This design was run with modified .lib files in place of the original ASAP7 PDK's. Gate delays, capacitances and power were changed (see the excerpt below), so these are not the results of the original ASAP7. The PDK's .lef, .gds and wire RC files are unchanged.

<file path="config.mk">
export PLATFORM = asap7
export DESIGN_NAME = traffic_sensor_cond
export DESIGN_NICKNAME = d
export VERILOG_FILES = /design/src/rtl/traffic_sensor_cond_pkg.sv /design/src/rtl/sensor_channel.sv /design/src/rtl/traffic_sensor_cond.sv
export SDC_FILE = /design/constraint.sdc
export NUM_CORES = 1
export LEC_CHECK = 0
export BUFFER_PORTS_ARGS = -buffer_cell BUFx2_ASAP7_75t_R
export CAP_MARGIN = 5
export CORE_UTILIZATION = 55
export CORNER = WC
export CTS_CLUSTER_DIAMETER = 10
export DETAILED_ROUTE_END_ITERATION = 7
export HOLD_SLACK_MARGIN = 12.0
export PLACE_DENSITY = 0.76
export SYNTH_ARGS = -nofsm -noshare
export SYNTH_HDL_FRONTEND = slang
export SYNTH_SLANG_ARGS = --single-unit
export WC_NLDM_LIB_FILES = /design/modified/asap7sc7p5t_AO_RVT_SS_nldm_211120.lib /design/modified/asap7sc7p5t_INVBUF_RVT_SS_nldm_220122.lib /design/modified/asap7sc7p5t_OA_RVT_SS_nldm_211120.lib /design/modified/asap7sc7p5t_SIMPLE_RVT_SS_nldm_211120.lib /design/modified/asap7sc7p5t_SEQ_RVT_SS_nldm_220123.lib
</file>
<file path="constraint.sdc">
# times in ps, capacitances in fF
create_clock -name CLK -period 870 [get_ports CLK]
set_input_delay 130.5 -clock CLK [delete_from_list [all_inputs] [get_ports CLK]]
set_output_delay 130.5 -clock CLK [all_outputs]
set_load 1 [all_outputs]
</file>
<file path="src/rtl/traffic_sensor_cond_pkg.sv">
// traffic_sensor_cond_pkg: shared state encoding and counter sizing for the detector conditioner
package traffic_sensor_cond_pkg;
   typedef enum logic [1:0] {IDLE = 2'd0, OCC = 2'd1, HOLD = 2'd2, FAULT = 2'd3} state_t;
   function automatic int cnt_width(input int deb, input int hold, input int stuck);
      int m;
      m = (deb > hold) ? deb : hold;
      m = (stuck > m) ? stuck : m;
      return $clog2(m + 1);
   endfunction
endpackage

</file>
<file path="src/rtl/sensor_channel.sv">
// sensor_channel: one detector channel -- synchroniser, debounce/gap-hold/stuck FSM, sticky fault flag
//   clk       in  rising-edge clock
//   rst       in  asynchronous active-high reset
//   raw       in  raw asynchronous detector input
//   clr_fault in  one-cycle pulse clearing the sticky fault flag
//   t         out conditioned occupancy (state != IDLE)
//   fault     out sticky stuck-detector flag
module sensor_channel
   import traffic_sensor_cond_pkg::*;
#(
   parameter int DEB_CYCLES   = 3,
   parameter int HOLD_CYCLES  = 4,
   parameter int STUCK_CYCLES = 16
) (
   input  logic clk,
   input  logic rst,
   input  logic raw,
   input  logic clr_fault,
   output logic t,
   output logic fault
);
   localparam int CW = cnt_width(DEB_CYCLES, HOLD_CYCLES, STUCK_CYCLES);
   localparam logic [CW-1:0] DEB_LAST   = CW'(DEB_CYCLES - 1);
   localparam logic [CW-1:0] HOLD_LAST  = CW'(HOLD_CYCLES - 1);
   localparam logic [CW-1:0] STUCK_LAST = CW'(STUCK_CYCLES - 1);
   logic [1:0]    sync_q, sync_d;
   state_t        state_q, state_d;
   logic [CW-1:0] cnt_q, cnt_d;
   logic          fault_q, fault_d;
   logic          s;
   assign s = sync_q[1];
   always_comb begin
      sync_d  = {sync_q[0], raw};
      state_d = state_q;
      cnt_d   = cnt_q;
      // clear is applied first so a same-edge fault entry below overrides it
      fault_d = clr_fault ? 1'b0 : fault_q;
      case (state_q)
         IDLE: begin
            cnt_d   = !s ? '0 : (cnt_q == DEB_LAST) ? '0 : cnt_q + CW'(1);
            state_d = (s && cnt_q == DEB_LAST) ? OCC : IDLE;
         end
         OCC: begin
            if (!s) begin
               state_d = HOLD;
               cnt_d   = '0;
            end else if (cnt_q == STUCK_LAST) begin
               state_d = FAULT;
               cnt_d   = '0;
               fault_d = 1'b1;
            end else begin
               cnt_d   = cnt_q + CW'(1);
            end
         end
         HOLD: begin
            // a returning vehicle resumes occupancy without re-debounce
            cnt_d   = (s || cnt_q == HOLD_LAST) ? '0 : cnt_q + CW'(1);
            state_d = s ? OCC : (cnt_q == HOLD_LAST) ? IDLE : HOLD;
         end
         FAULT: begin
            cnt_d   = (s || cnt_q == DEB_LAST) ? '0 : cnt_q + CW'(1);
            state_d = (!s && cnt_q == DEB_LAST) ? IDLE : FAULT;
         end
         default: begin
            state_d = IDLE;
            cnt_d   = '0;
         end
      endcase
   end
   always_ff @(posedge clk or posedge rst) begin
      if (rst) begin
         sync_q  <= '0;
         state_q <= IDLE;
         cnt_q   <= '0;
         fault_q <= 1'b0;
      end else begin
         sync_q  <= sync_d;
         state_q <= state_d;
         cnt_q   <= cnt_d;
         fault_q <= fault_d;
      end
   end
   assign t     = (state_q != IDLE);
   assign fault = fault_q;
endmodule

</file>
<file path="src/rtl/traffic_sensor_cond.sv">
// traffic_sensor_cond: conditions two raw vehicle detectors into T_A/T_B occupancy flags
//   CLK       in  rising-edge clock
//   reset     in  asynchronous active-high reset
//   raw_A/B   in  raw asynchronous detector inputs
//   clr_fault in  one-cycle pulse clearing both sticky fault flags
//   T_A/B     out conditioned occupancy (forced high while a detector is stuck)
//   fault_A/B out sticky stuck-detector flags
module traffic_sensor_cond
   import traffic_sensor_cond_pkg::*;
#(
   parameter int DEB_CYCLES   = 3,
   parameter int HOLD_CYCLES  = 4,
   parameter int STUCK_CYCLES = 16
) (
   input  logic CLK,
   input  logic reset,
   input  logic raw_A,
   input  logic raw_B,
   input  logic clr_fault,
   output logic T_A,
   output logic T_B,
   output logic fault_A,
   output logic fault_B
);
   sensor_channel #(
      .DEB_CYCLES(DEB_CYCLES), .HOLD_CYCLES(HOLD_CYCLES), .STUCK_CYCLES(STUCK_CYCLES)
   ) u_ch_a (
      .clk(CLK), .rst(reset), .raw(raw_A), .clr_fault(clr_fault), .t(T_A), .fault(fault_A)
   );
   sensor_channel #(
      .DEB_CYCLES(DEB_CYCLES), .HOLD_CYCLES(HOLD_CYCLES), .STUCK_CYCLES(STUCK_CYCLES)
   ) u_ch_b (
      .clk(CLK), .rst(reset), .raw(raw_B), .clr_fault(clr_fault), .t(T_B), .fault(fault_B)
   );
endmodule

</file>
<file path="asap7_excerpts/config.mk">
# Some lines of asap7/config.mk
# A value set with ?= is a default, which the design's own settings replace.
export DONT_USE_CELLS          = *x1p*_ASAP7* *xp*_ASAP7*
export DONT_USE_CELLS          += SDF* ICG*
export IO_PLACER_H             ?= M4
export IO_PLACER_V             ?= M5
export PLACE_DENSITY ?= 0.60
export MIN_ROUTING_LAYER       ?= M2
export MIN_CLK_ROUTING_LAYER   ?= M4
export MAX_ROUTING_LAYER       ?= M7
</file>
<file path="asap7_excerpts/tech.lef">
# Some lines of asap7/lef/asap7_tech_1x_201209.lef
LAYER M2
  TYPE ROUTING ;
  DIRECTION HORIZONTAL ;
  WIDTH 0.018 ;
  PITCH 0.045 0.036 ;
END M2
LAYER M3
  TYPE ROUTING ;
  DIRECTION VERTICAL ;
  PITCH 0.036 ;
  WIDTH 0.018 ;
END M3
LAYER M4
  TYPE ROUTING ;
  DIRECTION HORIZONTAL ;
  PITCH 0.048 ;
  WIDTH 0.024 ;
END M4
LAYER M5
  TYPE ROUTING ;
  DIRECTION VERTICAL ;
  PITCH 0.048 ;
  WIDTH 0.024 ;
END M5
LAYER M6
  TYPE ROUTING ;
  DIRECTION HORIZONTAL ;
  PITCH 0.064 ;
  WIDTH 0.032 ;
END M6
LAYER M7
  TYPE ROUTING ;
  DIRECTION VERTICAL ;
  PITCH 0.064 ;
  WIDTH 0.032 ;
  TYPE ROUTING ;
  DIRECTION VERTICAL ;
END M7
# Some lines of asap7/lef/asap7sc7p5t_28_R_1x_220121a.lef
SITE asap7sc7p5t
  CLASS CORE ;
  SIZE 0.054 BY 0.270 ;
END asap7sc7p5t
</file>
<file path="asap7_excerpts/setRC.tcl">
# Some lines of asap7/setRC.tcl
# kohm/um and fF/um, for estimates until the routed wires are extracted.
set_layer_rc -layer M2 -resistance 4.62311E-02 -capacitance 1.84542E-01
set_layer_rc -layer M3 -resistance 3.63251E-02 -capacitance 1.53955E-01
set_layer_rc -layer M4 -resistance 2.03083E-02 -capacitance 1.89434E-01
set_layer_rc -layer M5 -resistance 1.93005E-02 -capacitance 1.71593E-01
set_layer_rc -layer M6 -resistance 1.18619E-02 -capacitance 1.76146E-01
set_layer_rc -layer M7 -resistance 1.25311E-02 -capacitance 1.47030E-01
set_wire_rc -signal -resistance 3.23151E-02 -capacitance 1.73323E-01
set_wire_rc -clock -resistance 5.13971E-02 -capacitance 1.44549E-01
</file>
<file path="asap7_excerpts/modified/cells.lib">
/* modified .lib (not the original values) */
/* Excerpt of the modified library that the flow read. It holds, for a selection of cell families,
   the type with the most total area after synthesis of the first run. Some cells of the worst setup
   path after synthesis of the first run are included. Some of that path's arcs have their delay
   table, with only the index points near the path's slews and loads. Where several tables fit an
   arc's edges, the slowest sets its delay; tables that set no delay on this path are left out. The
   other tables are samples, cut to their first index points. Units and nominal conditions, the same
   in each file, are given once. Everything else is left out. */
/* /design/modified/asap7sc7p5t_AO_RVT_SS_nldm_211120.lib (modified) */
library (asap7sc7p5t_AO_RVT_SS_nldm_211120) {
  delay_model : table_lookup;
  capacitive_load_unit (1,ff);
  leakage_power_unit : "1pW";
  time_unit : "1ps";
  voltage_unit : "1V";
  nom_voltage : 0.63;
  lu_table_template (delay_template_7x7_x1) {
    variable_1 : input_net_transition;
    variable_2 : total_output_net_capacitance;
  }
  power_lut_template (power_template_7x7_x1) {
    variable_1 : input_transition_time;
    variable_2 : total_output_net_capacitance;
  }
  cell (AO21x1_ASAP7_75t_R) {
    area : 0.08748;
    leakage_power () {
      value : 1324.32;
    }
    pin (Y) {
      direction : output;
      function : "(A1 * A2) + (B)";
      max_capacitance : 46.08;
      timing () {
        related_pin : "A1";
        timing_sense : positive_unate;
        timing_type : combinational;
        cell_rise (delay_template_7x7_x1) {
          index_1 ("5, 10, 20");
          index_2 ("0.72, 1.44, 2.88");
          values ( \
            "27.7194, 33.6178, 44.4852", \
            "29.1378, 35.0398, 45.9056", \
            "31.8814, 37.7448, 48.6142" \
          );
        }
      }
      internal_power () {
        related_pin : "B";
        when : "(!A1 * !A2)";
        rise_power (power_template_7x7_x1) {
          index_1 ("5, 10, 20");
          index_2 ("0.72, 1.44");
          values ( \
            "0.0866958, 0.0895398", \
            "0.0841845, 0.0871386", \
            "0.0795672, 0.082181" \
          );
        }
      }
    }
    pin (A1) {
      direction : input;
      capacitance : 0.493926;
    }
    pin (A2) {
      direction : input;
      capacitance : 0.507122;
    }
    pin (B) {
      direction : input;
      capacitance : 0.507975;
    }
  }
}
/* /design/modified/asap7sc7p5t_INVBUF_RVT_SS_nldm_220122.lib (modified) */
library (asap7sc7p5t_INVBUF_RVT_SS_nldm_211120) {
  lu_table_template (delay_template_7x7_x1) {
    variable_1 : input_net_transition;
    variable_2 : total_output_net_capacitance;
  }
  cell (INVx1_ASAP7_75t_R) {
    area : 0.04374;
    leakage_power () {
      value : 707.158;
    }
    pin (Y) {
      direction : output;
      function : "!A";
      max_capacitance : 46.08;
      timing () {
        related_pin : "A";
        timing_sense : negative_unate;
        timing_type : combinational;
        cell_rise (delay_template_7x7_x1) {
          index_1 ("5, 10, 20");
          index_2 ("0.72, 1.44, 2.88");
          values ( \
            "8.34627, 12.2836, 20.0581", \
            "9.83262, 13.7971, 21.5805", \
            "12.7764, 16.8242, 24.6251" \
          );
        }
      }
    }
    pin (A) {
      direction : input;
      capacitance : 0.625067;
    }
  }
}
/* /design/modified/asap7sc7p5t_OA_RVT_SS_nldm_211120.lib (modified) */
library (asap7sc7p5t_OA_RVT_SS_nldm_211120) {
  lu_table_template (delay_template_7x7_x1) {
    variable_1 : input_net_transition;
    variable_2 : total_output_net_capacitance;
  }
  power_lut_template (power_template_7x7_x1) {
    variable_1 : input_transition_time;
    variable_2 : total_output_net_capacitance;
  }
  cell (OA21x2_ASAP7_75t_R) {
    area : 0.10206;
    leakage_power () {
      value : 2620.46;
    }
    pin (Y) {
      direction : output;
      function : "(A1 * B) + (A2 * B)";
      max_capacitance : 92.16;
      internal_power () {
        related_pin : "B";
        when : "(!A1 * A2)";
        rise_power (power_template_7x7_x1) {
          index_1 ("5, 10");
          index_2 ("1.44, 2.88");
          values ( \
            "0.0991109, 0.103465", \
            "0.0977242, 0.101925" \
          );
        }
      }
    }
    pin (A1) {
      direction : input;
      capacitance : 0.569436;
    }
    pin (A2) {
      direction : input;
      capacitance : 0.602646;
    }
    pin (B) {
      direction : input;
      capacitance : 0.590085;
    }
  }
  cell (OAI21x1_ASAP7_75t_R) {
    area : 0.11664;
    pin (Y) {
      direction : output;
      function : "(!A1 * !A2) + (!B)";
      max_capacitance : 46.08;
      timing () {
        related_pin : "B";
        timing_sense : negative_unate;
        timing_type : combinational;
        when : "(!A1 * A2)";
        cell_rise (delay_template_7x7_x1) {
          index_1 ("10, 20, 40, 80");
          index_2 ("0.72, 1.44");
          values ( \
            "10.1021, 12.5687", \
            "13.2583, 16.2595", \
            "17.5014, 21.693", \
            "22.7526, 28.691" \
          );
        }
      }
    }
    pin (A1) {
      direction : input;
      capacitance : 1.14135;
    }
    pin (A2) {
      direction : input;
      capacitance : 0.970547;
    }
    pin (B) {
      direction : input;
      capacitance : 1.29599;
    }
  }
}
/* /design/modified/asap7sc7p5t_SIMPLE_RVT_SS_nldm_211120.lib (modified) */
library (asap7sc7p5t_SIMPLE_RVT_SS_nldm_211120) {
  lu_table_template (delay_template_7x7_x1) {
    variable_1 : input_net_transition;
    variable_2 : total_output_net_capacitance;
  }
  cell (AND2x2_ASAP7_75t_R) {
    area : 0.08748;
    leakage_power () {
      value : 1964.86;
    }
    pin (Y) {
      direction : output;
      function : "(A * B)";
      max_capacitance : 92.16;
      timing () {
        related_pin : "A";
        timing_sense : positive_unate;
        timing_type : combinational;
        cell_rise (delay_template_7x7_x1) {
          index_1 ("5, 10, 20");
          index_2 ("1.44, 2.88");
          values ( \
            "35.6978, 42.8556", \
            "37.4967, 44.651", \
            "40.8014, 47.9334" \
          );
        }
      }
    }
    pin (A) {
      direction : input;
      capacitance : 0.644394;
    }
    pin (B) {
      direction : input;
      capacitance : 0.706159;
    }
  }
  cell (NAND2x1_ASAP7_75t_R) {
    area : 0.08748;
    leakage_power () {
      value : 1784.83;
    }
    pin (Y) {
      direction : output;
      function : "(!A) + (!B)";
      max_capacitance : 46.08;
      timing () {
        related_pin : "A";
        timing_sense : negative_unate;
        timing_type : combinational;
        cell_rise (delay_template_7x7_x1) {
          index_1 ("5, 10, 20");
          index_2 ("0.72, 1.44");
          values ( \
            "13.4356, 17.6959", \
            "14.9114, 19.2082", \
            "18.0868, 22.3575" \
          );
        }
      }
    }
    pin (A) {
      direction : input;
      capacitance : 1.35035;
    }
    pin (B) {
      direction : input;
      capacitance : 1.34969;
    }
  }
  cell (OR2x2_ASAP7_75t_R) {
    area : 0.08748;
    pin (Y) {
      direction : output;
      function : "(A) + (B)";
      max_capacitance : 92.16;
      timing () {
        related_pin : "B";
        timing_sense : positive_unate;
        timing_type : combinational;
        cell_fall (delay_template_7x7_x1) {
          index_1 ("40, 80");
          index_2 ("1.44, 2.88");
          values ( \
            "53.5931, 59.7726", \
            "65.3684, 71.8245" \
          );
        }
      }
    }
    pin (A) {
      direction : input;
      capacitance : 0.543989;
    }
    pin (B) {
      direction : input;
      capacitance : 0.559844;
    }
  }
  cell (OR4x1_ASAP7_75t_R) {
    area : 0.10206;
    leakage_power () {
      value : 1043.28;
    }
    pin (Y) {
      direction : output;
      function : "(A) + (B) + (C) + (D)";
      max_capacitance : 46.08;
      timing () {
        related_pin : "D";
        timing_sense : positive_unate;
        timing_type : combinational;
        cell_fall (delay_template_7x7_x1) {
          index_1 ("10, 20, 40");
          index_2 ("0.72, 1.44");
          values ( \
            "68.913, 76.4216", \
            "71.0489, 78.5673", \
            "74.8412, 82.3683" \
          );
        }
      }
    }
    pin (A) {
      direction : input;
      capacitance : 0.637086;
    }
    pin (B) {
      direction : input;
      capacitance : 0.586362;
    }
    pin (C) {
      direction : input;
      capacitance : 0.581731;
    }
    pin (D) {
      direction : input;
      capacitance : 0.603688;
    }
  }
  cell (OR4x2_ASAP7_75t_R) {
    area : 0.11664;
    pin (Y) {
      direction : output;
      function : "(A) + (B) + (C) + (D)";
      max_capacitance : 92.16;
      timing () {
        related_pin : "D";
        timing_sense : positive_unate;
        timing_type : combinational;
        cell_fall (delay_template_7x7_x1) {
          index_1 ("40, 80, 160");
          index_2 ("2.88, 5.76");
          values ( \
            "99.8786, 113.484", \
            "106.751, 120.288", \
            "116.854, 130.904" \
          );
        }
      }
    }
    pin (A) {
      direction : input;
      capacitance : 0.635266;
    }
    pin (B) {
      direction : input;
      capacitance : 0.583933;
    }
    pin (C) {
      direction : input;
      capacitance : 0.581205;
    }
    pin (D) {
      direction : input;
      capacitance : 0.601778;
    }
  }
  cell (TIEHIx1_ASAP7_75t_R) {
    area : 0.04374;
    leakage_power () {
      value : 1.86206;
    }
    pin (H) {
      direction : output;
      function : "1";
    }
  }
  cell (XNOR2x2_ASAP7_75t_R) {
    area : 0.16038;
    leakage_power () {
      value : 4460.75;
    }
    pin (Y) {
      direction : output;
      function : "(A * B) + (!A * !B)";
      max_capacitance : 92.16;
      timing () {
        related_pin : "A";
        timing_sense : positive_unate;
        timing_type : combinational;
        when : "B";
        cell_rise (delay_template_7x7_x1) {
          index_1 ("5, 10");
          index_2 ("1.44, 2.88");
          values ( \
            "23.8472, 28.2482", \
            "24.8368, 29.2394" \
          );
        }
      }
    }
    pin (A) {
      direction : input;
      capacitance : 0.956322;
    }
    pin (B) {
      direction : input;
      capacitance : 0.910318;
    }
  }
}
/* /design/modified/asap7sc7p5t_SEQ_RVT_SS_nldm_220123.lib (modified) */
library (asap7sc7p5t_SEQ_RVT_SS_nldm_220123) {
  lu_table_template (delay_template_7x7) {
    variable_1 : input_net_transition;
    variable_2 : total_output_net_capacitance;
  }
  power_lut_template (passive_power_template_7x1) {
    variable_1 : input_transition_time;
  }
  cell (DFFASRHQNx1_ASAP7_75t_R) {
    area : 0.37908;
    leakage_power () {
      value : 3403.73;
    }
    pin (QN) {
      direction : output;
      function : "IQN";
      max_capacitance : 46.08;
      timing () {
        related_pin : "CLK";
        timing_sense : non_unate;
        timing_type : rising_edge;
        cell_fall (delay_template_7x7) {
          index_1 ("5, 10");
          index_2 ("2.88, 5.76, 11.52");
          values ( \
            "75.8426, 90.8441, 114.69", \
            "77.1975, 92.1888, 116.061" \
          );
        }
      }
    }
    pin (CLK) {
      direction : input;
      capacitance : 0.607575;
      internal_power () {
        when : "(!D * !RESETN * !SETN * !QN)";
        rise_power (passive_power_template_7x1) {
          index_1 ("5, 10, 20");
          values ( \
            "0.252599, 0.250728, 0.247765" \
          );
        }
      }
    }
    pin (D) {
      direction : input;
      capacitance : 0.738935;
    }
    pin (RESETN) {
      direction : input;
      capacitance : 0.985635;
    }
    pin (SETN) {
      direction : input;
      capacitance : 1.43697;
    }
    ff (IQN,IQNN) {
      clear : "!SETN";
      clocked_on : "CLK";
      next_state : "!D";
      preset : "!RESETN";
    }
  }
}
</file>
# results with the modified .lib
## Cells and area after synthesis of the first run, for the excerpt's cell types

Instances and area:

| cell | number | area (µm²) |
|---|---|---|
| DFFASRHQNx1 | 20 | 7.582 |
| OA21x2 | 9 | 0.919 |
| AO21x1 | 8 | 0.700 |
| INVx1 | 15 | 0.656 |
| NAND2x1 | 6 | 0.525 |
| OR4x1 | 5 | 0.510 |
| OR2x2 | 5 | 0.437 |
| AND2x2 | 4 | 0.350 |
| OAI21x1 | 3 | 0.350 |
| XNOR2x2 | 2 | 0.321 |
| OR4x2 | 1 | 0.117 |
| TIEHIx1 | 1 | 0.044 |
| other types (10) | 27 | 3.397 |
| total | 106 | 15.907 |

## Cell delays on the worst setup path before layout of the first run

OpenSTA, ideal clock, no wires.

| start of the path | value |
|---|---|
| path kind | register to register |
| clock arrival at the launching flip-flop | 0.0 ps |

Arcs:

| cell | pins | transitions | input slew (ps) | fanout | load capacitance (fF) | cell delay (ps) | output arrival (ps) |
|---|---|---|---|---|---|---|---|
| DFFASRHQNx1 | CLK -> QN | rise -> fall | 0.0 | 4 | 4.05 | 80.6 | 80.6 |
| OR4x2 | D -> Y | fall -> fall | 51.9 | 4 | 3.14 | 103.1 | 183.7 |
| OR2x2 | B -> Y | fall -> fall | 44.6 | 2 | 1.00 | 53.1 | 236.8 |
| OR4x1 | D -> Y | fall -> fall | 19.0 | 1 | 1.30 | 76.8 | 313.6 |
| OAI21x1 | B -> Y | fall -> rise | 34.5 | 1 | 0.74 | 16.4 | 330.0 |

| at the end point | value |
|---|---|
| arrival time | 330.0 ps |
| required time | 841.9 ps |
| slack | 511.9 ps |

# results with the modified .lib
==> impl_results.md, run 1 <==
- Outcome: finished clean
- Cts bufs inserted: 3
- Summed instance area of the synthesized netlist: 15.9 µm²
- Area share of xor/xnor cells in the synthesized design: 4.03%
- Final weighted congestion in routability-driven placement: 0.470
- Period utilization: 47.1%
- M4 GRT Util: 2.08%
- Overall track demand over capacity in global routing: 5.94%
- Fraction of the core area covered by cells at the end of the flow: 68.7%
- Grt M2 use: 14.8%
- Max-slew violation count: 0
- M2 wire length: 99 µm
- Post-CTS setup buffer count: 0
- Final routed wire length divided by cell count: 1.33 µm
- Worst Hold Path Cells: 1
- Dominant cell type by area after synthesis: DFFASRHQNx1_ASAP7_75t_R
- Clock tree from TritonCTS: done
- Cell Chain, Critical Path: NAND2x1, BUFx2
- Final cell count without fillers: 176
- Achievable frequency: 2440 MHz
- Floorplan Core Area: 27.4 µm²
- Post-CTS clock slew at the launch and capture registers of the worst setup and hold paths: 80 ps
- Critical path data required time: 740 ps
- Count of H-tree levels built during CTS: 1
- Gate Count Post-Synth: 106
- Combinational family with the most area after synthesis: compound AO/OA/AOI/OAI gates
- Wire length of the first global-routing pass: 402 µm
- Unrepaired setup endpoints after global routing: false
- Clk_skew: 10.7 ps
- Share of final-layout standard cells stronger than drive strength 1: 33.3%
- Pwr/cell area: 3850 mW/mm²
- Family with the most delay on the worst path: flip-flops
- Maximum fanout along the worst path: 7
- Synthesized-area fraction occupied by adder cells: 0%
- Total M3 wirelength after detailed routing: 107 µm
- Startpoint of the lowest-slack hold path: raw_B
- Number of buffers and inverters on the critical path: 1
- Post-synth cell types: 22
- Total iterations of the first detailed-routing run: 3
- Starting density of the core: 58.0%
- Sum of net half-perimeters after detailed placement: 181 µm
- FF-to-FF path depth: 4
- Post-route DRC: 0
- Number of inserted filler cells in the final layout: 135
- Cell Count Post-Placement: 172
- Worst hold slack after final layout: 36.8 ps
- Slack of the worst reg-to-reg path: 499 ps
- Number of vias after detailed routing: 1040
- Grt total ovfl: 0
- Final-report hold violation count: 0
- Antenna diode instance count: 0
- GR peak layer: M2
- M3 demand-to-capacity share in global routing: 10.5%
- Startpoint of the worst register-to-register path: u_ch_b.cnt_q[1]
- Cts-stage hold buffer count: 0
- Total of max-cap violations: 0
- Num rows: 19
- Area growth, synth to finish: 18.4%
- Worst stage delay on the critical path: 112 ps
- Commonest cells after routing, fill and taps aside: DFFASRHQNx1_ASAP7_75t_R (20), TIEHIx1_ASAP7_75t_R (20), INVx1_ASAP7_75t_R (15), BUFx2_ASAP7_75t_R (12), OA21x2_ASAP7_75t_R (9)
- Number of register bits inferred by synthesis: 20
- Remaining antenna violation count: 0
- Worst vdd ir: 0.00208 V
- Via count of the first global-routing pass: 940
- Final setup TNS: 0 ps
- Max_slew headroom: 35.2%
- Horizontal die dimension: 7.38 µm
- Static leakage: 0.182 µW
- DRT iter0 DRCs: 22
- Die ar.: 54.4 µm²
- Proportion of synthesized chip area in sequential cells: 47.7%
- Number of clock sinks: 20
- Wire length reported by the detailed router: 234 µm
- Source-to-sink clock delay at the later pin of the worst-skew pair: 94 ps
- Height of the die: 7.38 µm
- Synthesized-area fraction occupied by ao, oa, aoi and oai cells: 26.3%
- Root buf cell: BUFx2_ASAP7_75t_R
- Ratio of routed vias to standard cells: 5.91
- Area share of the largest cell type after synthesis: 47.7%
- Final net count: 144
- Critical path data arrival time: 279 ps
- Path type of the worst setup path: register to output port
- Post-CTS Resized: 0
- Master of the slowest instance on the critical path: DFFASRHQNx1_ASAP7_75t_R
- M4 wire len: 23 µm
- PortBufs: 8
- Final Total Pwr: 72.5 µW
- Worst Hold End: u_ch_b.sync_q[0]
- Transition time of the tightest slew-check pin: 207 ps
- Endpoint kind of the worst setup timing path: output port
- Largest cells by area after synthesis: DFFASRHQNx1_ASAP7_75t_R (48%), OA21x2_ASAP7_75t_R (5.8%), OA211x2_ASAP7_75t_R (5.1%)
- Number of ports placed on the die boundary: 9
- FF-to-FF End: u_ch_b.fault
- Area fraction in and, or, nand and nor cells after synthesis: 17.6%
- Worst Hold Class: primary input to register
- Final critical path time including I/O delays and setup: 410 ps
- Worst-case clock buffer depth: 2
- Maximum number of pins on one net before global-route repair: 21
- Synthesized area per cell: 0.150 µm²
- Number of setup violations in the final report: 0
- Count of yosys warnings during synthesis: 1
- CP startpoint kind: register
[sequential cells by signal (all words and copies together) (netlist names)]
signal,count
u_ch_a.cnt_q,5
u_ch_a.fault,1
u_ch_a.state_q,2
u_ch_a.sync_q,2
u_ch_b.cnt_q,5
u_ch_b.fault,1
u_ch_b.state_q,2
u_ch_b.sync_q,2
[through the flow]
stage | worst slack, ps | cell area, µm²
after detailed placement | 501 | 18.5
after floorplan | 512 | 16.7
after global placement | 507 | 18.5
after global routing | 446 | 18.8
after CTS | 457 | 18.8
final | 460 | 18.8
[cells in the mapped netlist]
cell type,instances
OR4x2_ASAP7_75t_R,1
AO211x2_ASAP7_75t_R,1
INVx1_ASAP7_75t_R,15
AO32x1_ASAP7_75t_R,5
OA211x2_ASAP7_75t_R,7
OAI21x1_ASAP7_75t_R,3
OR3x1_ASAP7_75t_R,4
OR3x2_ASAP7_75t_R,1
OA21x2_ASAP7_75t_R,9
AND3x1_ASAP7_75t_R,1
AO21x1_ASAP7_75t_R,8
AOI21x1_ASAP7_75t_R,3
OR4x1_ASAP7_75t_R,5
XNOR2x2_ASAP7_75t_R,2
OR2x2_ASAP7_75t_R,5
NAND3x1_ASAP7_75t_R,2
NAND2x1_ASAP7_75t_R,6
AND2x2_ASAP7_75t_R,4
TIEHIx1_ASAP7_75t_R,1
OA221x2_ASAP7_75t_R,1
XOR2x2_ASAP7_75t_R,2
DFFASRHQNx1_ASAP7_75t_R,20
[routing by layer]
metal / vias up / part of all wire, %
M7: - / 0
M6: 0 / 0
M5: 0 / 1.7
M4: 5 / 9.8
M3: 47 / 46
M2: 566 / 42
M1: 422 / -
[worst max-delay path by stage]
| stage | start | endpoint | slack (ps) | cells past startpoint |
|---|---|---|---|---|
| after floorplan | u_ch_b.cnt_q[2] | u_ch_b.fault | 512 | 4 |
| after global placement | u_ch_b.cnt_q[1] | u_ch_b.fault | 507 | 4 |
| after detailed placement | u_ch_b.cnt_q[1] | u_ch_b.fault | 501 | 4 |
| after CTS | u_ch_a.state_q[1] | T_A | 457 | 2 |
| after global routing | u_ch_a.state_q[0] | T_A | 446 | 2 |
| final | u_ch_a.state_q[1] | T_A | 460 | 2 |
[cell families after synthesis]
kind of cell | after synthesis
compound gates | 37
xor+xnor | 4
buf+inv | 15
other cells | 1
simple gates | 29
flops | 20
[layout make-up]
| type | count | area (µm²) | share of cell area, % |
|---|---|---|---|
| Tap cell | 38 | 1.11 | 5.88 |
| Sequential cell | 20 | 7.58 | 40.2 |
| Inverter | 15 | 0.656 | 3.48 |
| Tie cell | 20 | 0.875 | 4.64 |
| Timing Repair Buffer | 9 | 0.656 | 3.48 |
| Clock buffer | 4 | 0.335 | 1.78 |
| Multi-Input combinational cell | 70 | 7.63 | 40.5 |
[worst register-to-register path, delay by kind of cell, from the launching register on]
kind / cells / stage delay (ps)
and+or+nand+nor: 3 / 238
DFF: 1 / 101
AOI/OAI and AO/OA: 1 / 18
[report_power, final]
group	internal, µW	switching, µW
clock	2.87	8.19
combinational	13.4	13.8
sequential	25.7	8.34
total	42.0	30.3
No activity file was read; power rests on OpenSTA's default activity.
==> run 2: changes to the inputs <==
==> constraint.sdc (replaced) <==
# times in ps, capacitances in fF
create_clock -name CLK -period 410 [get_ports CLK]
set_input_delay 61.5 -clock CLK [delete_from_list [all_inputs] [get_ports CLK]]
set_output_delay 61.5 -clock CLK [all_outputs]
set_load 1 [all_outputs]
# results with the modified .lib
==> impl_results.md, run 2 (same netlist as run 1, synthesis figures left out) <==
- Final net count: 150 (+4.2%)
- Number of setup violations in the final report: 0 (unchanged)
- Unrepaired setup endpoints after global routing: false
- Worst setup slack after layout: 41.4 ps (-419 ps)
- Multi-input gate area in the final layout: 7.63 µm² (unchanged)
- Period utilization: 89.9%
- Worst Hold Class: primary input to register
- Die ar.: 54.4 µm² (unchanged)
- Antenna diode instance count: 0 (unchanged)
- M4 wire len: 26 µm (+13%)
- Transition time of the tightest slew-check pin: 204 ps (-3.06 ps)
- Starting density of the core: 58.0% (unchanged)
- Top metal layer carrying routed signals: M5
- Top flop regs: u_ch_a.cnt_q (5), u_ch_b.cnt_q (5)
- Endpoint kind of the worst setup timing path: register
- Ratio of routed vias to standard cells: 6.02 (+1.9%)
- Achievable frequency: 2710 MHz
- Num rows: 19 (unchanged)
- CP startpoint kind: register
- Commonest cells after routing, fill and taps aside: DFFASRHQNx1_ASAP7_75t_R (20), TIEHIx1_ASAP7_75t_R (20), BUFx2_ASAP7_75t_R (18), INVx1_ASAP7_75t_R (15), OA21x2_ASAP7_75t_R (9)
- Count of H-tree levels built during CTS: 1 (unchanged)
- Worst hold slack after final layout: 18.4 ps (-18.3 ps)
- Post-CTS Resized: 0 (unchanged)
- Critical path data arrival time: 446 ps (+167 ps)
- M2 wire length: 95 µm (-4.0%)
- Static leakage: 0.186 µW (+2.1%)
- DRT iter0 DRCs: 31 (+41%)
- Path type of the worst setup path: register to register
- Final Total Pwr: 152 µW (+110%)
- Post-CTS clock slew at the launch and capture registers of the worst setup and hold paths: 75 ps (-5 ps)
- Floorplan Core Area: 27.4 µm² (unchanged)
- Grt total ovfl: 0 (unchanged)
- Total M3 wirelength after detailed routing: 121 µm (+13%)
- Max-slew violation count: 0 (unchanged)
- Setup Slack @ Placement: 45.7 ps (-455 ps)
- Number of inserted filler cells in the final layout: 144 (+6.7%)
- Cts bufs inserted: 3 (unchanged)
- Wire length of the first global-routing pass: 440 µm (+9.5%)
- Source-to-sink clock delay at the later pin of the worst-skew pair: 92 ps (-3 ps)
- Post-route DRC: 0 (unchanged)
- Total non-filler cell area in the finished layout: 19.2 µm² (+1.7%)
- Horizontal die dimension: 7.38 µm (unchanged)
- Worst vdd ir: 0.00475 V (+130%)
- Cell area after placement: 18.6 µm² (+0.39%)
- Share of final-layout standard cells stronger than drive strength 1: 35.7% (+2.3 points)
- Wire length reported by the detailed router: 247 µm (+5.6%)
- Number of ports placed on the die boundary: 9 (unchanged)
- Maximum number of pins on one net before global-route repair: 21 (unchanged)
- Root buf cell: BUFx2_ASAP7_75t_R
- Pwr/cell area: 7940 mW/mm² (+110%)
- Total of max-cap violations: 0 (unchanged)
- Area taken by flip-flops and latches: 7.58 µm² (unchanged)
- Final routed wire length divided by cell count: 1.36 µm (+2.6%)
- Maximum fanout along the worst path: 6 (-1)
- Total iterations of the first detailed-routing run: 3 (unchanged)
- Via count of the first global-routing pass: 1023 (+8.8%)
- Overall track demand over capacity in global routing: 6.42% (+0.48 points)
- Clock tree from TritonCTS: done
- Final setup TNS: 0 ps (unchanged)
- Worst-case clock buffer depth: 2 (unchanged)
- Final critical path time including I/O delays and setup: 369 ps
- Area growth, synth to finish: 20.4%
- Remaining antenna violation count: 0 (unchanged)
- Max_slew headroom: 36.2% (+0.96 points)
- Number of vias after detailed routing: 1090 (+4.8%)
- Height of the die: 7.38 µm (unchanged)
- PortBufs: 8 (unchanged)
- Outcome: finished clean
- Final weighted congestion in routability-driven placement: 0.470 (about the same)
- Number of clock sinks: 20 (unchanged)
- Final-report hold violation count: 0 (unchanged)
- Clk_skew: 0.733 ps (-9.95 ps)
- Sum of net half-perimeters after detailed placement: 183 µm (+1.3%)
- Critical path data required time: 487 ps (-252 ps)
run 2: changes by cell type in the layout (fill, tap and decap cells not counted), sizes merged:
cell  before  now
BUF       13   18
run 2: stage by stage:
stage	utilization, %	std cells
2_1_floorplan	-	125
3_3_place_gp	67.7	173
3_5_place_dp	67.7	173
4_1_cts	69.9	181
5_1_grt	69.9	181
6_report	69.9	181
run 2: cell type report:
type / instances / area share, %
Clock buffer: 3 / 1.14
Multi-Input combinational cell: 70 / 39.8
Sequential cell: 20 / 39.6
Timing Repair Buffer: 15 / 5.71
Tap cell: 38 / 5.78
Tie cell: 20 / 4.57
Inverter: 15 / 3.42
run 2: what timing repair did:
action / CTS / global route
hold buffers: 5 / 0
hold endpoints to repair: 4 / 0
setup buffers: 0 / 0
run 2: path summary, 6_finish.rpt:
kind	startpoint	end	slack (ps)	cells after the start
setup / recovery	u_ch_b.cnt_q[0]	u_ch_b.fault	41	4
hold / removal	clr_fault	u_ch_b.fault	18	3
setup reg to reg	u_ch_b.cnt_q[0]	u_ch_b.fault	41	4
hold reg to reg	u_ch_b.sync_q[0]	u_ch_b.sync_q[1]	48	1
max in group asynchronous	reset	u_ch_a.cnt_q[0]	305	3
min in group asynchronous	reset	u_ch_b.cnt_q[4]	57	3
run 2: worst max-delay path, cell delays in order, from the launching register on:
cell and delay (ps):
DFFASRHQNx1_ASAP7_75t_R 101, OR4x2_ASAP7_75t_R 104, OR2x2_ASAP7_75t_R 54, OR4x1_ASAP7_75t_R 77
OAI21x1_ASAP7_75t_R 17
run 2: report_power, final:
part / switching (µW) / total [µW] / internal (µW)
combinational: 30.4 / 59.7 / 29.2
sequential: 17.6 / 72.1 / 54.5
clock: 16.4 / 20.3 / 3.86
total: 64.3 / 152 / 87.6
run 2: per-layer routing:
layer | up-vias | track usage, %
M6 | 0 | 0
M7 | - | 0
M1 | 433 | -
M3 | 58 | 12.2
M4 | 6 | 2.08
M2 | 593 | 15.4
M5 | 0 | 1.96
==> run 3: changes to the inputs <==
--- a/config.mk
+++ b/config.mk
@@ -7,12 +7,11 @@
 export LEC_CHECK = 0
 export BUFFER_PORTS_ARGS = -buffer_cell BUFx2_ASAP7_75t_R
 export CAP_MARGIN = 5
-export CORE_UTILIZATION = 55
+export CORE_UTILIZATION = 25
 export CORNER = WC
 export CTS_CLUSTER_DIAMETER = 10
 export DETAILED_ROUTE_END_ITERATION = 7
 export HOLD_SLACK_MARGIN = 12.0
-export PLACE_DENSITY = 0.76
 export SYNTH_ARGS = -nofsm -noshare
 export SYNTH_HDL_FRONTEND = slang
 export SYNTH_SLANG_ARGS = --single-unit
# results with the modified .lib
==> impl_results.md, run 3 (same netlist as run 1, synthesis figures left out) <==
- Total of max-cap violations: 0 (unchanged)
- Floorplan Core Area: 62.2 µm² (+130%)
- Fraction of the core area covered by cells at the end of the flow: 32.0% (-38 points)
- Unrepaired setup endpoints after global routing: false
- Count of H-tree levels built during CTS: 1 (unchanged)
- Wire length of the first global-routing pass: 422 µm (-4.1%)
- Via count of the first global-routing pass: 936 (-8.5%)
- Antenna diode instance count: 0 (unchanged)
- Maximum fanout along the worst path: 4 (-2)
- Final weighted congestion in routability-driven placement: 0.521 (+11%)
- Max-slew violation count: 0 (unchanged)
- Root buf cell: BUFx2_ASAP7_75t_R
- Number of ports placed on the die boundary: 9 (unchanged)
- Number of vias after detailed routing: 1062 (-2.6%)
- Area taken by flip-flops and latches: 7.58 µm² (unchanged)
- Total iterations of the first detailed-routing run: 2 (-1)
- Number of setup violations in the final report: 0 (unchanged)
- Worst hold slack after final layout: 31.6 ps (+13.2 ps)
- Starting density of the core: 25.6% (-32 points)
- Final setup TNS: 0 ps (unchanged)
- Post-route DRC: 0 (unchanged)
- Overall track demand over capacity in global routing: 3.25% (-3.2 points)
- Share of final-layout standard cells stronger than drive strength 1: 36.6% (+0.89 points)
- Static leakage: 0.189 µW (+1.5%)
- Maximum number of pins on one net before global-route repair: 21 (unchanged)
- Critical path data arrival time: 451 ps (+5 ps)
- Number of inserted filler cells in the final layout: 315 (+120%)
- Area growth, synth to finish: 25.2%
- Final net count: 151 (+0.67%)
- Path type of the worst setup path: register to register
- Post-CTS setup buffer count: 0 (unchanged)
- Period utilization: 92.5% (+2.5 points)
- Post-CTS Resized: 0 (unchanged)
- Cts bufs inserted: 3 (unchanged)
- Cell area after placement: 19.2 µm² (+3.2%)
- Top flop regs: u_ch_a.cnt_q (5), u_ch_b.cnt_q (5)
- Worst-case clock buffer depth: 2 (unchanged)
- Final critical path time including I/O delays and setup: 379 ps (+10.4 ps)
- Endpoint kind of the worst setup timing path: register
- Height of the die: 9.98 µm (+35%)
- Num rows: 29 (+10)
- CP startpoint kind: register
- Grt total ovfl: 0 (unchanged)
- Cts-stage hold buffer count: 6 (+1)
- Final routed wire length divided by cell count: 1.21 µm (-11%)
- Ratio of routed vias to standard cells: 5.23 (-13%)
- Remaining antenna violation count: 0 (unchanged)
- Number of clock sinks: 20 (unchanged)
- Pwr/cell area: 7760 mW/mm² (-2.2%)
- Horizontal die dimension: 9.98 µm (+35%)
- Outcome: finished clean
- Source-to-sink clock delay at the later pin of the worst-skew pair: 96 ps (+4 ps)
- DRT iter0 DRCs: 11 (-65%)
- Multi-input gate area in the final layout: 7.63 µm² (unchanged)
- Total non-filler cell area in the finished layout: 19.9 µm² (+4.0%)
- Post-CTS clock slew at the launch and capture registers of the worst setup and hold paths: 84 ps (+9 ps)
- Max_slew headroom: 55.1% (+19 points)
- Transition time of the tightest slew-check pin: 144 ps (-60.7 ps)
- Critical path data required time: 482 ps (-5 ps)
- Wire length reported by the detailed router: 246 µm (-0.40%)
- Clock tree from TritonCTS: done
- Die ar.: 99.5 µm² (+83%)
- Commonest cells after routing, fill and taps aside: DFFASRHQNx1_ASAP7_75t_R (20), TIEHIx1_ASAP7_75t_R (20), BUFx2_ASAP7_75t_R (18), INVx1_ASAP7_75t_R (15), OA21x2_ASAP7_75t_R (9)
- Worst Hold Class: primary input to register
- Final-report hold violation count: 0 (unchanged)
- Clk_skew: 10.4 ps (+9.68 ps)
- Achievable frequency: 2640 MHz (-2.8%)
- PortBufs: 8 (unchanged)
- Worst vdd ir: 0.00142 V (-70%)
- Sum of net half-perimeters after detailed placement: 184 µm (+0.22%)
==> run 3: worst max-delay path, cell delays in order (launching register included) <==
cell	delay, ps
DFFASRHQNx1_ASAP7_75t_R	101
OR4x2_ASAP7_75t_R	105
OR2x2_ASAP7_75t_R	54
OR4x1_ASAP7_75t_R	77
OAI21x1_ASAP7_75t_R	17
==> run 3: worst paths after layout <==
check                                 startpoint                to  slack, ps  cells past startpoint
worst max-delay path             u_ch_b.cnt_q[2]      u_ch_b.fault         31                      4
worst min-delay path                       raw_A  u_ch_a.sync_q[0]         32                      3
worst max register to register   u_ch_b.cnt_q[2]      u_ch_b.fault         31                      4
worst min register to register  u_ch_a.sync_q[0]  u_ch_a.sync_q[1]         47                      1
max in group asynchronous                  reset   u_ch_a.cnt_q[4]        337                      3
min in group asynchronous                  reset  u_ch_b.sync_q[0]         32                      3
==> run 3: report_power, final <==
group	switching, µW	internal [µW]
combinational	29.7	29.2
clock	18.3	5.03
sequential	17.5	54.6
total	65.6	88.8
==> run 3: per-stage QoR <==
stage / setup slack (ps) / instances / total power (µW)
floorplan: 51.9 / 125 / 122
global placement: 45.8 / 193 / 132
detailed placement: 45.0 / 193 / 132
CTS: 29.1 / 203 / 156
global route: 19.9 / 203 / 162
finish: 30.9 / 203 / 155
==> run 3: layout make-up <==
type                       instances  area share (%)
inverter                          15            3.29
timing repair buffer              16            5.93
tie                               20            4.39
sequential                        20            38.1
clock inverter                     1           0.439
multi-input combinational         70            38.3
clock buffer                       3            1.10
tap                               58            8.49
==> run 3: layer usage <==
metal	GRT usage [%]	share of wire, %	wire, µm
M4	1.27	6.9	17
M6	0	0	0
M7	0	0	0
M2	8.10	44	108
M3	5.56	47	115
M5	1.07	1.6	4
